===== src/rtl/router_ep_pkg.sv =====
// rtl/router_ep_pkg.sv - shared constants and helpers for the router terminal endpoint
package router_ep_pkg;

  localparam int ID_W = 8;
  localparam logic [ID_W-1:0] BROADCAST_ID = 8'hFF;

  localparam int TX_OVF  = 0;
  localparam int TX_UNDF = 1;
  localparam int RX_UNDF = 2;

  // Widest packet dest_id() accepts; callers zero-extend into this.
  localparam int PKT_MAX_W = 256;

  function automatic logic [ID_W-1:0] dest_id(input logic [PKT_MAX_W-1:0] pkt,
                                              input int unsigned pkt_w);
    logic [PKT_MAX_W-1:0] shifted;
    shifted = pkt >> (pkt_w - ID_W);
    return shifted[ID_W-1:0];
  endfunction

endpackage


===== src/rtl/ep_fwft_fifo.sv =====
// rtl/ep_fwft_fifo.sv - first-word-fall-through FIFO with occupancy counter
module ep_fwft_fifo #(
  parameter int width = 16,
  parameter int depth = 16
) (
  input  logic                         clk,
  input  logic                         reset,
  input  logic                         push,
  input  logic [width-1:0]             din,
  input  logic                         pop,
  output logic [width-1:0]             dout,
  output logic                         full,
  output logic                         empty,
  output logic [$clog2(depth+1)-1:0]   count
);

  localparam int AW = $clog2(depth);
  localparam int CW = $clog2(depth+1);

  logic [width-1:0] mem [depth];
  logic [AW-1:0]    wptr, rptr;
  logic             do_push, do_pop;

  // A pop on a full FIFO frees the slot the simultaneous push lands in.
  assign do_pop  = pop && !empty;
  assign do_push = push && (!full || do_pop);

  assign empty = (count == '0);
  assign full  = (count == CW'(depth));
  assign dout  = empty ? '0 : mem[rptr];

  always_ff @(posedge clk or posedge reset) begin
    if (reset) begin
      wptr  <= '0;
      rptr  <= '0;
      count <= '0;
    end else begin
      if (do_push) wptr <= wptr + 1'b1;
      if (do_pop)  rptr <= rptr + 1'b1;
      count <= count + CW'(do_push) - CW'(do_pop);
    end
  end

  always_ff @(posedge clk) begin
    if (do_push) mem[wptr] <= din;
  end

endmodule


===== src/rtl/router_terminal_endpoint.sv =====
// rtl/router_terminal_endpoint.sv - device-side endpoint for one router bus terminal
module router_terminal_endpoint
  import router_ep_pkg::*;
#(
  parameter int              pckg_sz    = 16,
  parameter int              fifo_depth = 16,
  parameter logic [ID_W-1:0] term_id    = 8'd0,
  parameter logic [ID_W-1:0] broadcast  = BROADCAST_ID
) (
  input  logic                              clk,
  input  logic                              reset,
  input  logic                              tx_push,
  input  logic [pckg_sz-1:0]                tx_data,
  output logic                              tx_full,
  output logic [$clog2(fifo_depth+1)-1:0]   tx_count,
  output logic [pckg_sz-1:0]                data_out_i_in,
  output logic                              pndng_i_in,
  input  logic                              popin,
  input  logic [pckg_sz-1:0]                data_out,
  input  logic                              pndng,
  output logic                              pop,
  input  logic                              rx_pop,
  output logic [pckg_sz-1:0]                rx_data,
  output logic                              rx_empty,
  output logic [$clog2(fifo_depth+1)-1:0]   rx_count,
  output logic [15:0]                       drop_cnt,
  output logic [2:0]                        err
);

  logic            tx_empty, rx_full, match, rx_wr;
  logic [ID_W-1:0] dest;

  ep_fwft_fifo #(.width(pckg_sz), .depth(fifo_depth)) u_tx_fifo (
    .clk   (clk),
    .reset (reset),
    .push  (tx_push),
    .din   (tx_data),
    .pop   (popin),
    .dout  (data_out_i_in),
    .full  (tx_full),
    .empty (tx_empty),
    .count (tx_count)
  );

  assign pndng_i_in = !tx_empty;

  assign dest  = dest_id(PKT_MAX_W'(data_out), pckg_sz);
  assign match = (dest == term_id) || (dest == broadcast);

  // Misaddressed words are always drained; matched ones wait for RX space.
  assign pop   = !reset && pndng && (!match || !rx_full || rx_pop);
  assign rx_wr = pop && match;

  ep_fwft_fifo #(.width(pckg_sz), .depth(fifo_depth)) u_rx_fifo (
    .clk   (clk),
    .reset (reset),
    .push  (rx_wr),
    .din   (data_out),
    .pop   (rx_pop),
    .dout  (rx_data),
    .full  (rx_full),
    .empty (rx_empty),
    .count (rx_count)
  );

  always_ff @(posedge clk or posedge reset) begin
    if (reset) begin
      drop_cnt <= '0;
      err      <= '0;
    end else begin
      if (pop && !match && drop_cnt != 16'hFFFF) drop_cnt <= drop_cnt + 16'd1;
      if (tx_push && tx_full && !popin) err[TX_OVF]  <= 1'b1;
      if (popin && tx_empty)            err[TX_UNDF] <= 1'b1;
      if (rx_pop && rx_empty)           err[RX_UNDF] <= 1'b1;
    end
  end

endmodule


===== config.mk =====
export PLATFORM = ihp-sg13g2
export DESIGN_NAME = router_terminal_endpoint
export DESIGN_NICKNAME = d
export VERILOG_FILES = /design/src/rtl/router_ep_pkg.sv /design/src/rtl/ep_fwft_fifo.sv /design/src/rtl/router_terminal_endpoint.sv
export SDC_FILE = /design/constraint.sdc
export NUM_CORES = 1
export LEC_CHECK = 0
export BUFFER_PORTS_ARGS = -buffer_cell sg13g2_buf_2
export CORE_ASPECT_RATIO = 1.2
export CORE_UTILIZATION = 61
export DETAILED_ROUTE_END_ITERATION = 10
export PLACE_DENSITY_LB_ADDON = 0.25
export SLEW_MARGIN = 5
export SYNTH_ARGS = -nofsm -noshare
export SYNTH_HDL_FRONTEND = slang
export SYNTH_HIERARCHICAL = 1
export SYNTH_SLANG_ARGS = --single-unit

===== constraint.sdc =====
create_clock -name clk -period 2.62 [get_ports clk]
set_clock_uncertainty 0.1 [all_clocks]
set_input_delay 0.524 -clock clk [delete_from_list [all_inputs] [get_ports clk]]
set_output_delay 0.524 -clock clk [all_outputs]
set_load 0.1 [all_outputs]

Yosys cells after proc, flatten, opt, wreduce, memory -nomap -nowiden

Memory sizes are Yosys's and may differ from the RTL's.
Cells that the tools add are included.

Output and inout bits: 65
Bits in writable memories: 512
Memories kept: 2
Input port bits: 38
Register bits: 45
Word-level logic and storage cells: 59

Add/sub/neg operators: 9
Mux-type cells: 6
Equality and inequality tests: 4
Reduce and logical (&&, ||, !) cells: 28

Memories:

| memory        | words | bits a word | read ports | clocked after Yosys merged registers in | wr ports | RTL line           | text |
|---|---|---|---|---|---|---|---|
| u_rx_fifo.mem | 16    | 16          | 1          | 0                                       | 1        | ep_fwft_fifo.sv:20 | `logic [width-1:0] mem [depth];` |
| u_tx_fifo.mem | 16    | 16          | 1          | 0                                       | 1        | ep_fwft_fifo.sv:20 |  |

Operators by type and width:

| cell                  | count |
|---|---|
| $mux 16               | 2 |
| $add 16x1->16 const B | 1 |
| $add 4x1->4 const B   | 4 |
| $ne 16x16->1 const B  | 1 |
| $logic_and 1x1->1     | 13 |
| $add 5x1->5           | 2 |
| $eq 5x5->1 const B    | 2 |
| $logic_not 5->1       | 2 |
| $sub 5x1->5           | 2 |
| $eq 8x8->1 const B    | 1 |
| $logic_not 8->1       | 1 |
| $logic_not 1->1       | 7 |
| $logic_or 1x1->1      | 5 |
| $mux 1                | 4 |

Logic depth before layout (Yosys ltp)

Gate-level depths: netlist of the first run.

Depth after elaboration: 10
Depth in mapped cells: 13
Depth with buffers taken out: 8

Modules after synthesis

The synthesis of the first run kept the hierarchy.

By module, submodules not included:

| module                   | cells an instance | area each (um^2) | instances | seq. area each (um^2) |
|---|---|---|---|---|
| ep_fwft_fifo             | 849               | 23,886.5         | 2         | 13,178.0 |
| router_terminal_endpoint | 93                | 1,678.3          | 1         | 930.8 |

Worst setup path after synthesis of the first run

Ideal clock, no wire load.

Path kind: register to output
Start point: register u_tx_fifo.count[4]
End point: output port data_out_i_in[10]
Data arrival time: 1.769 ns
Path buffers: 3
Data required time: 1.996 ns
Path slack: 0.227 ns
Cell stages (with the launch flop): 8
Cell sequence: dfrbpq_1 buf_4 nor2_1 nand2_1 buf_1 buf_1 o21ai_1 a21oi_1

Cells in the longest elaborated chain, start to end: 2

RTL lines:

| item                   | RTL line                       | text |
|---|---|---|
| start, declared        | ep_fwft_fifo.sv:14             | `output logic [$clog2(depth+1)-1:0] count` |
| start signal, assigned | ep_fwft_fifo.sv:40             | `count <= count + CW'(do_push) - CW'(do_pop);` |
| $logic_not 5->1        | ep_fwft_fifo.sv:28             | `assign empty = (count == '0);` |
| $mux 16                | ep_fwft_fifo.sv:30             | `assign dout = empty ? '0 : mem[rptr];` |
| end, declared          | router_terminal_endpoint.sv:16 | `output logic [pckg_sz-1:0] data_out_i_in,` |

No other way between the ends.

Worst setup path after layout of the first run

Start point: register u_tx_fifo.rptr[1]
End point: output port data_out_i_in[11]

Cells in the longest elaborated chain, start to end: 2

RTL lines:

| item                   | RTL line           | text |
|---|---|---|
| start, declared        | ep_fwft_fifo.sv:21 | `logic [AW-1:0] wptr, rptr;` |
| start signal, assigned | ep_fwft_fifo.sv:39 | `if (do_pop) rptr <= rptr + 1'b1;` |
| $mem_v2 16x16          | --                 |  |
| $mux 16                | ep_fwft_fifo.sv:30 |  |

No other way between the ends.

==> out/metrics.csv, run 1 <==
metric,value,unit
largest net degree at the start of global routing,17,
Max-cap violations,0,
min cycle time layout,2.47,ns
first-pass GRT wire length,127000,um
Post-Layout Cell Count,2539,
length of the first detailed-routing pass in iterations,5,
antenna violations before repair,0,
status,"complete, but fails checks",
Power Total,0.0327,W
critical path type,flop to output pin,
Yosys cell types,38,
Clock Sinks,557,
xor/xnor share of the synthesized area,0.00998,
Post-Synthesis Cells,1791,
violated checks,fanout limit,
hold depth,1,
"flops & latches, synth",557,
main combinational cell family by area after synthesis,multiplexers,
fmax,405,MHz
# IOs,103,
leakage,1890,nW
buffers added on ports,102,
total grt overflow,0,
top cell type's share of synthesized area,0.552,
post-synthesis mux area share,0.304,
nets@finish,2568,
Iter 0 DRT Violations,864,
Final ANT Viol Nets,0,
RSZ-0062 raised after global routing,no,
clock transition at the registers of the reported paths,0.02,ns
largest area contributor in the netlist,dfrbpq_1,
CTS tree,done,
die width,295,um
Diodes inserted,0,
Final Cell Area,57100,um2
Core Rows,82,
Slew @ Worst Pin,0.547,ns
die area,102000,um2
well tap count,0,
Routed WL,82900,um
Simple-Gate Fraction of Synth Area,0.0385,
Worst Hold Class,flop to flop,
critical path endpoint category,output pin,
sequential share of the synthesized area,0.552,
r2r worst-path depth,10,
GR Util Metal4,0.00200,
Synth area leaders,"dfrbpq_1 (55%), mux2_1 (14%), mux4_1 (9.9%), mux2_2 (6.3%), buf_8 (2.3%)",
worst skew pair latency,0.33,ns
wire length per cell,32.7,um
Hold Fails Final Rpt,0,
peak supply drop,0.00764,V
Die H,347,um
CTS Root Cell,buf_16,
Starting Density,0.616,
Final Max Tran Viols,0,
cell area after synthesis,49500,um2
Post-CTS Setup Repair Bufs,0,
period utilization,0.941,
max-fanout violation count,1,
GR Util Metal2,0.274,
DP Wirelength,61600,um
compound-cell area share of the yosys netlist,0.0227,
Startpoint Class,flop,
CP required,2.00,ns
Inserted Clock Buffers,87,
worst-path maximum fanout,8,
ys flop type,dfrbpq_1,
Pwr Density,573,nW/um2
gr busiest metal,Metal2,
vias per inst,6.17,
register-to-register setup slack,0.53,ns
fill cell count,3223,
warning count from the yosys run,5,
max_slew headroom,0.782,
setup tns final,0,ns
core box area,80300,um2
crit path DAT,1.84,ns
final setup vio count,0,
Cells after DPL,2441,
vias after detailed routing,15700,
GRT Total Usage,0.105,
Metal3 Use GR,0.153,
# H-tree levels,4,
DRC,0,
Syn Area/Cell,27.6,um2
Area Growth Syn to Fin,15.5,%
post-layout util,0.711,
fraction of layout cells with a size suffix above 1,0.175,
placed inst area,52700,um2
"Hold-fix buffers, CTS",0,
vias in the first global route,17100,
post_cts resized,0,
GP Congestion,0.481,
Max clock buf depth,3,
## critical path, stage by stage (launching register included)
cell and delay (ns):
dfrbpq_1 0.31, buf_8 0.16, buf_8 0.11, buf_2 0.16, mux4_1 0.26, mux2_1 0.15
o21ai_1 0.12, a21oi_1 0.11, buf_16 0.13
## layer usage
metal   up-vias  share of wire  wire, um
Metal1     8061              -         -
Metal2     7351           0.58     48000
Metal3      244           0.40     33100
Metal4        6          0.022      1790
Metal5        -        0.00058        48
## stage by stage
step	setup WS (ns)	hold WS (ns)
CTS	0.0145	0.183
global placement	0.155	0.172
floorplan	0.227	0.180
global route	0.0129	0.198
finish	0.154	0.179
detailed placement	0.118	0.177
## cells in the mapped netlist (7+ instances only)
cell type      instances
buf_2                 24
a21oi_1               43
xor2_1                 8
a22oi_1                7
nand2_1               14
nor3_1                13
nand2b_1              44
buf_4                 47
nand4_1                9
nand3b_1               9
dfrbpq_1             557
nor4_1                13
buf_8                 48
mux2_1               389
mux2_2               156
dlygate4sd2_1         20
nor2_1                20
buf_1                 48
xnor2_1               26
nor3_2                22
mux4_1               128
buf_16                18
inv_1                 17
o21ai_1               68
nand3_1               12
## final cells by class
type	count	area (um2)	area share
inverter	17	92.5	0.00162
multi-input combinational	1010	18600	0.325
tie	512	3720	0.0651
timing repair buffer	345	3020	0.0528
sequential	557	27300	0.478
clock buffer	98	4420	0.0775
## cell usage in the layout, fill, tap and decap left out, drive strengths merged
cell type and n:
o21ai 68, a21oi 43, nand4 9, inv 17
buf 443, nand3 12, nor2b 7, xnor2 26
and4 6, a22oi 7, and2 1, a221oi 1
mux2 545, dfrbpq 557, nand2 16, or2 3
nor4 13, a21o 2, or3 2, mux4 128
and3 2, or4 3, nor3 35, nand3b 9
tiehi 512, nand2b 44, xor2 8, nor2 20
## cell families (layout without fill, tap and decap cells)
group,count (synthesis),in the layout
xor+xnor,34,34
compound gates,121,121
mux,673,673
other cells,2,512
buf+inv,222,460
flops,557,557
simple gates,182,182
## flip-flops by register name (all words and copies together), names as in the netlist
| signal | count |
|---|---|
| u_rx_fifo/count | 5 |
| drop_cnt | 16 |
| err | 3 |
| u_rx_fifo/wptr | 4 |
| u_tx_fifo/count | 5 |
| u_rx_fifo/rptr | 4 |
| u_tx_fifo/wptr | 4 |
| u_rx_fifo/mem | 256 |
| u_tx_fifo/rptr | 4 |
| u_tx_fifo/mem | 256 |
## path summary, 6_finish.rpt
path	from	to
min in group asynchronous	reset	u_rx_fifo/wptr[3]
max reg2reg	u_rx_fifo/count[3]	u_rx_fifo/mem[8][14]
max	u_tx_fifo/rptr[1]	data_out_i_in[11]
min	err[2]	err[2]
min reg2reg	err[2]	err[2]
max in group asynchronous	reset	drop_cnt[12]
## where the power goes
group / switching [W] / internal [W]
sequential: 0.000863 / 0.0144
combinational: 0.00484 / 0.00467
clock: 0.00257 / 0.00540
total: 0.00827 / 0.0245
(Power assumes the default switching activity.)
==> run 2: changes to the inputs <==
Clock period 2.62 ns to 2.3 ns, I/O delays scaled along.
==> run 2 against run 1 <==
  * The flow still finishes with violations (fanout limit)
  * Worst setup slack got worse by 0.049 ns
  * Utilization grew 2.1 points
  * Non-clock buffer count grew 28
  * Worst hold slack better by 0.0054 ns
  * Design area up 3.0%
  * Global-route usage about the same
  * First-iteration DRC count down 8.8%
  * Largest cell class unchanged
  * Count of clock-buffer cells in the layout stayed put
==> out/metrics.csv, run 2 (same netlist as run 1, synthesis figures left out) <==
metric,value,unit
Final Max Tran Viols,0,
Register Area,27300,um2
Iter 0 DRT Violations,788,
biggest regs,"u_rx_fifo/mem (256), u_tx_fifo/mem (256), drop_cnt (16)",
Metal4 WL,1180,um
Max-cap violations,0,
DP Wirelength,62100,um
die area,102000,um2
Metal2 wire length,48400,um
CTS tree,done,
RSZ-0062 raised after global routing,yes,
final setup margin,0.105,ns
wire length per cell,31.9,um
core box area,80300,um2
Inserted Clock Buffers,87,
Max clock buf depth,3,
GRT Total Usage,0.104,
length of the first detailed-routing pass in iterations,5,
area of the multi-input gates,18700,um2
CP required,1.74,ns
fmax,455,MHz
most frequent cells in the layout,"dfrbpq_1 (552), tiehi (512), mux2_1 (389)",
max-fanout violation count,1,
final setup vio count,0,
first-pass GRT wire length,127000,um
CTS Root Cell,buf_16,
Area Growth Syn to Fin,18.9,%
Placement Setup Slack,-0.0422,ns
largest net degree at the start of global routing,17,
nets@finish,2596,
worst hold slack,0.184,ns
peak supply drop,0.0102,V
Hold Fails Final Rpt,0,
crit path DAT,1.64,ns
Core Rows,82,
DRC,0,
Crit. Startpoint,u_tx_fifo/rptr[1],
critical path endpoint category,output pin,
GP Congestion,0.509,
worst reg2reg path startpoint,u_rx_fifo/count[3],
post-layout util,0.732,
period utilization,0.955,
status,"complete, but fails checks",
Starting Density,0.616,
max_slew headroom,0.732,
# H-tree levels,4,
well tap count,0,
leakage,1850,nW
Clock Sinks,557,
fill cell count,3052,
clock transition at the registers of the reported paths,0.02,ns
"commonest non-fill, non-tap cell in the layout",dfrbpq_1,
worst skew pair latency,0.33,ns
setup tns final,0,ns
Pwr Density,660,nW/um2
fraction of layout cells with a size suffix above 1,0.206,
# IOs,103,
critical path type,flop to output pin,
Die H,347,um
antenna violations before repair,0,
Routed WL,81800,um
hold_sp,err[2],
Power Total,0.0388,W
violated checks,fanout limit,
vias per inst,6.06,
min cycle time layout,2.20,ns
Slew @ Worst Pin,0.672,ns
routed wl Metal3,32200,um
vias in the first global route,17100,
worst-path maximum fanout,8,
Top Metal Used,Metal4,
die width,295,um
Diodes inserted,0,
vias after detailed routing,15600,
Startpoint Class,flop,
Worst Hold Class,flop to flop,
buffers added on ports,102,
Final ANT Viol Nets,0,
total grt overflow,0,
-- run 2: per-layer routing --
metal	up-vias	GRT usage
Metal1	8121	-
Metal2	7274	0.277
Metal3	166	0.150
Metal4	0	0.000653
Metal5	-	0
-- run 2: critical path, cell delays in order (launching register included) --
cell      delay, ns
dfrbpq_1       0.23
buf_4          0.18
buf_4          0.16
buf_4          0.16
mux4_1         0.13
o21ai_1        0.06
a21oi_1        0.17
buf_4          0.23
-- run 2: where the power goes --
group / switching, W / total [W] / internal, W
Sequential: 0.000953 / 0.0174 / 0.0164
Combinational: 0.00595 / 0.0124 / 0.00643
Clock: 0.00292 / 0.00907 / 0.00615
-- run 2: final timing paths --
| path | endpoint | slack, ns | cells past startpoint |
|---|---|---|---|
| min in group asynchronous | u_tx_fifo/count[4] | 0.38 | 2 |
| max in group asynchronous | u_tx_fifo/rptr[2] | 1.29 | 4 |
| hold / removal | err[2] | 0.18 | 1 |
| setup reg to reg | u_rx_fifo/mem[1][4] | 0.39 | 12 |
| hold reg to reg | err[2] | 0.18 | 1 |
| setup / recovery | data_out_i_in[4] | 0.10 | 7 |
-- run 2: final cells by class --
type,count,area share
clock buffer,98,0.0752
inverter,17,0.00157
timing repair buffer,373,0.0782
tie,512,0.0632
sequential,557,0.464
multi-input combinational,1010,0.318
-- run 2: stage by stage --
step                area [um2]  cells
detailed placement       54200   2466
global route             58800   2567
finish                   58800   2567
CTS                      58700   2564
floorplan                53300   2301
global placement         54200   2466
-- run 2: what timing repair did --
item,4_1_cts,5_1_grt
pin swaps,0,1
hold buffers,0,0
gates resized for setup,24,20
setup endpoints to repair,23,31
setup buffers,0,3
==> run 3: changes to the inputs <==
Settings changed: CORE_UTILIZATION 61 to 66, PLACE_DENSITY set to 0.93, PLACE_DENSITY_LB_ADDON 0.25 to unset.
Clock period 2.3 ns to 2.8 ns, I/O delays scaled along.
==> run 3 against run 2 <==
  * The flow still finishes with violations (fanout limit)
  * Total power is 21% lower
  * Worst hold slack lost 0.0026 ns
  * Register-to-register slack better by 0.16 ns
  * Utilization up 4.2 points
  * Critical path type unchanged
  * Largest power group unchanged
==> out/metrics.csv, run 3 (same netlist as run 1, synthesis figures left out) <==
metric,value,unit
Routed WL,90600,um
Core Rows,78,
gr busiest metal,Metal2,
worst hold slack,0.181,ns
antenna violations before repair,1,
CTS tree,done,
most frequent cells in the layout,"dfrbpq_1 (556), tiehi (512), mux2_1 (389)",
Die H,335,um
Pwr Density,541,nW/um2
Starting Density,0.672,
vias after detailed routing,16900,
critical path endpoint category,output pin,
DP Wirelength,63100,um
length of the first detailed-routing pass in iterations,4,
fill cell count,2372,
die width,285,um
clock transition at the registers of the reported paths,0.02,ns
worst skew pair latency,0.33,ns
Area Growth Syn to Fin,15.1,%
fraction of layout cells with a size suffix above 1,0.171,
largest net degree at the start of global routing,17,
Startpoint Class,flop,
Final ANT Viol Nets,0,
violated checks,fanout limit,
Clock Sinks,557,
Max clock buf depth,3,
RSZ-0062 raised after global routing,no,
GP Congestion,0.484,
critical path type,flop to output pin,
peak supply drop,0.00705,V
GRT Total Usage,0.123,
total grt overflow,0,
CTS Root Cell,buf_16,
# IOs,103,
max_slew headroom,0.737,
max-fanout violation count,1,
first-pass GRT wire length,138000,um
# H-tree levels,4,
biggest regs,"u_rx_fifo/mem (256), u_tx_fifo/mem (256), drop_cnt (16)",
vias per inst,6.64,
Iter 0 DRT Violations,1369,
die area,95400,um2
min cycle time layout,2.62,ns
period utilization,0.936,
"commonest non-fill, non-tap cell in the layout",dfrbpq_1,
Cells after DPL,2439,
GR Util Metal2,0.344,
status,"complete, but fails checks",
Diodes inserted,0,
DRC,0,
CP required,2.14,ns
fmax,381,MHz
GR Util Metal4,0.00554,
Metal3 Use GR,0.162,
Final Max Tran Viols,0,
vias in the first global route,17800,
Slew @ Worst Pin,0.659,ns
well tap count,0,
Hold Fails Final Rpt,0,
leakage,1550,nW
wire length per cell,35.7,um
nets@finish,2566,
Post-Layout Cell Count,2537,
core box area,73600,um2
setup tns final,0,ns
Worst Hold Class,flop to flop,
worst-path maximum fanout,8,
"Hold-fix buffers, CTS",0,
Max-cap violations,0,
buffers added on ports,102,
final setup vio count,0,
crit path DAT,1.96,ns
Inserted Clock Buffers,87,
[run 3: routing by layer]
layer   routed length [um]  vias up
Metal5                   0        -
Metal3               33600      593
Metal4                4390        0
Metal1                   -     8074
Metal2               52600     8188
[run 3: final timing paths]
check                              startpoint             endpoint  slack, ns  cells past startpoint
hold / removal                         err[2]               err[2]       0.18                      1
max in group asynchronous               reset         drop_cnt[14]       1.65                      3
setup reg to reg           u_rx_fifo/count[3]  u_rx_fifo/mem[8][4]       0.55                      9
min in group asynchronous               reset   u_rx_fifo/count[1]       0.51                      2
hold reg to reg                        err[2]               err[2]       0.18                      1
setup / recovery            u_rx_fifo/rptr[1]           rx_data[6]       0.18                      7
[run 3: stage by stage]
stage	cell area, um2	power (W)	util	setup WS [ns]
final	56900	0.0308	0.774	0.178
after global routing	56900	0.0316	0.774	0.0266
after CTS	56900	0.0308	0.774	0.0688
after detailed placement	52500	0.0231	0.714	0.217
after global placement	52500	0.0228	0.714	0.257
after floorplan	53200	0.0215	-	0.371
[run 3: final cells by class]
class | count | area [um2] | share of cell area
tie | 512 | 3720 | 0.0653
multi-input combinational | 1010 | 18600 | 0.326
clock buffer | 98 | 4420 | 0.0777
sequential | 557 | 27300 | 0.479
timing repair buffer | 343 | 2840 | 0.0500
inverter | 17 | 92.5 | 0.00163
[run 3: repair_timing]
item | CTS | global route
setup buffers | 0 | 0
setup endpoints to repair | 0 | 1
resized for setup | 0 | 1
[run 3: power breakdown]
group	total, W	internal (W)	switching, W
clock	0.00750	0.00505	0.00244
sequential	0.0144	0.0135	0.000897
combinational	0.00892	0.00424	0.00468
[run 3: critical path: stages (launching register included)]
cell and delay, ns:
dfrbpq_1 0.35, buf_8 0.18, buf_2 0.17, buf_1 0.26, mux4_1 0.22, o21ai_1 0.11
a21oi_1 0.12, buf_2 0.23
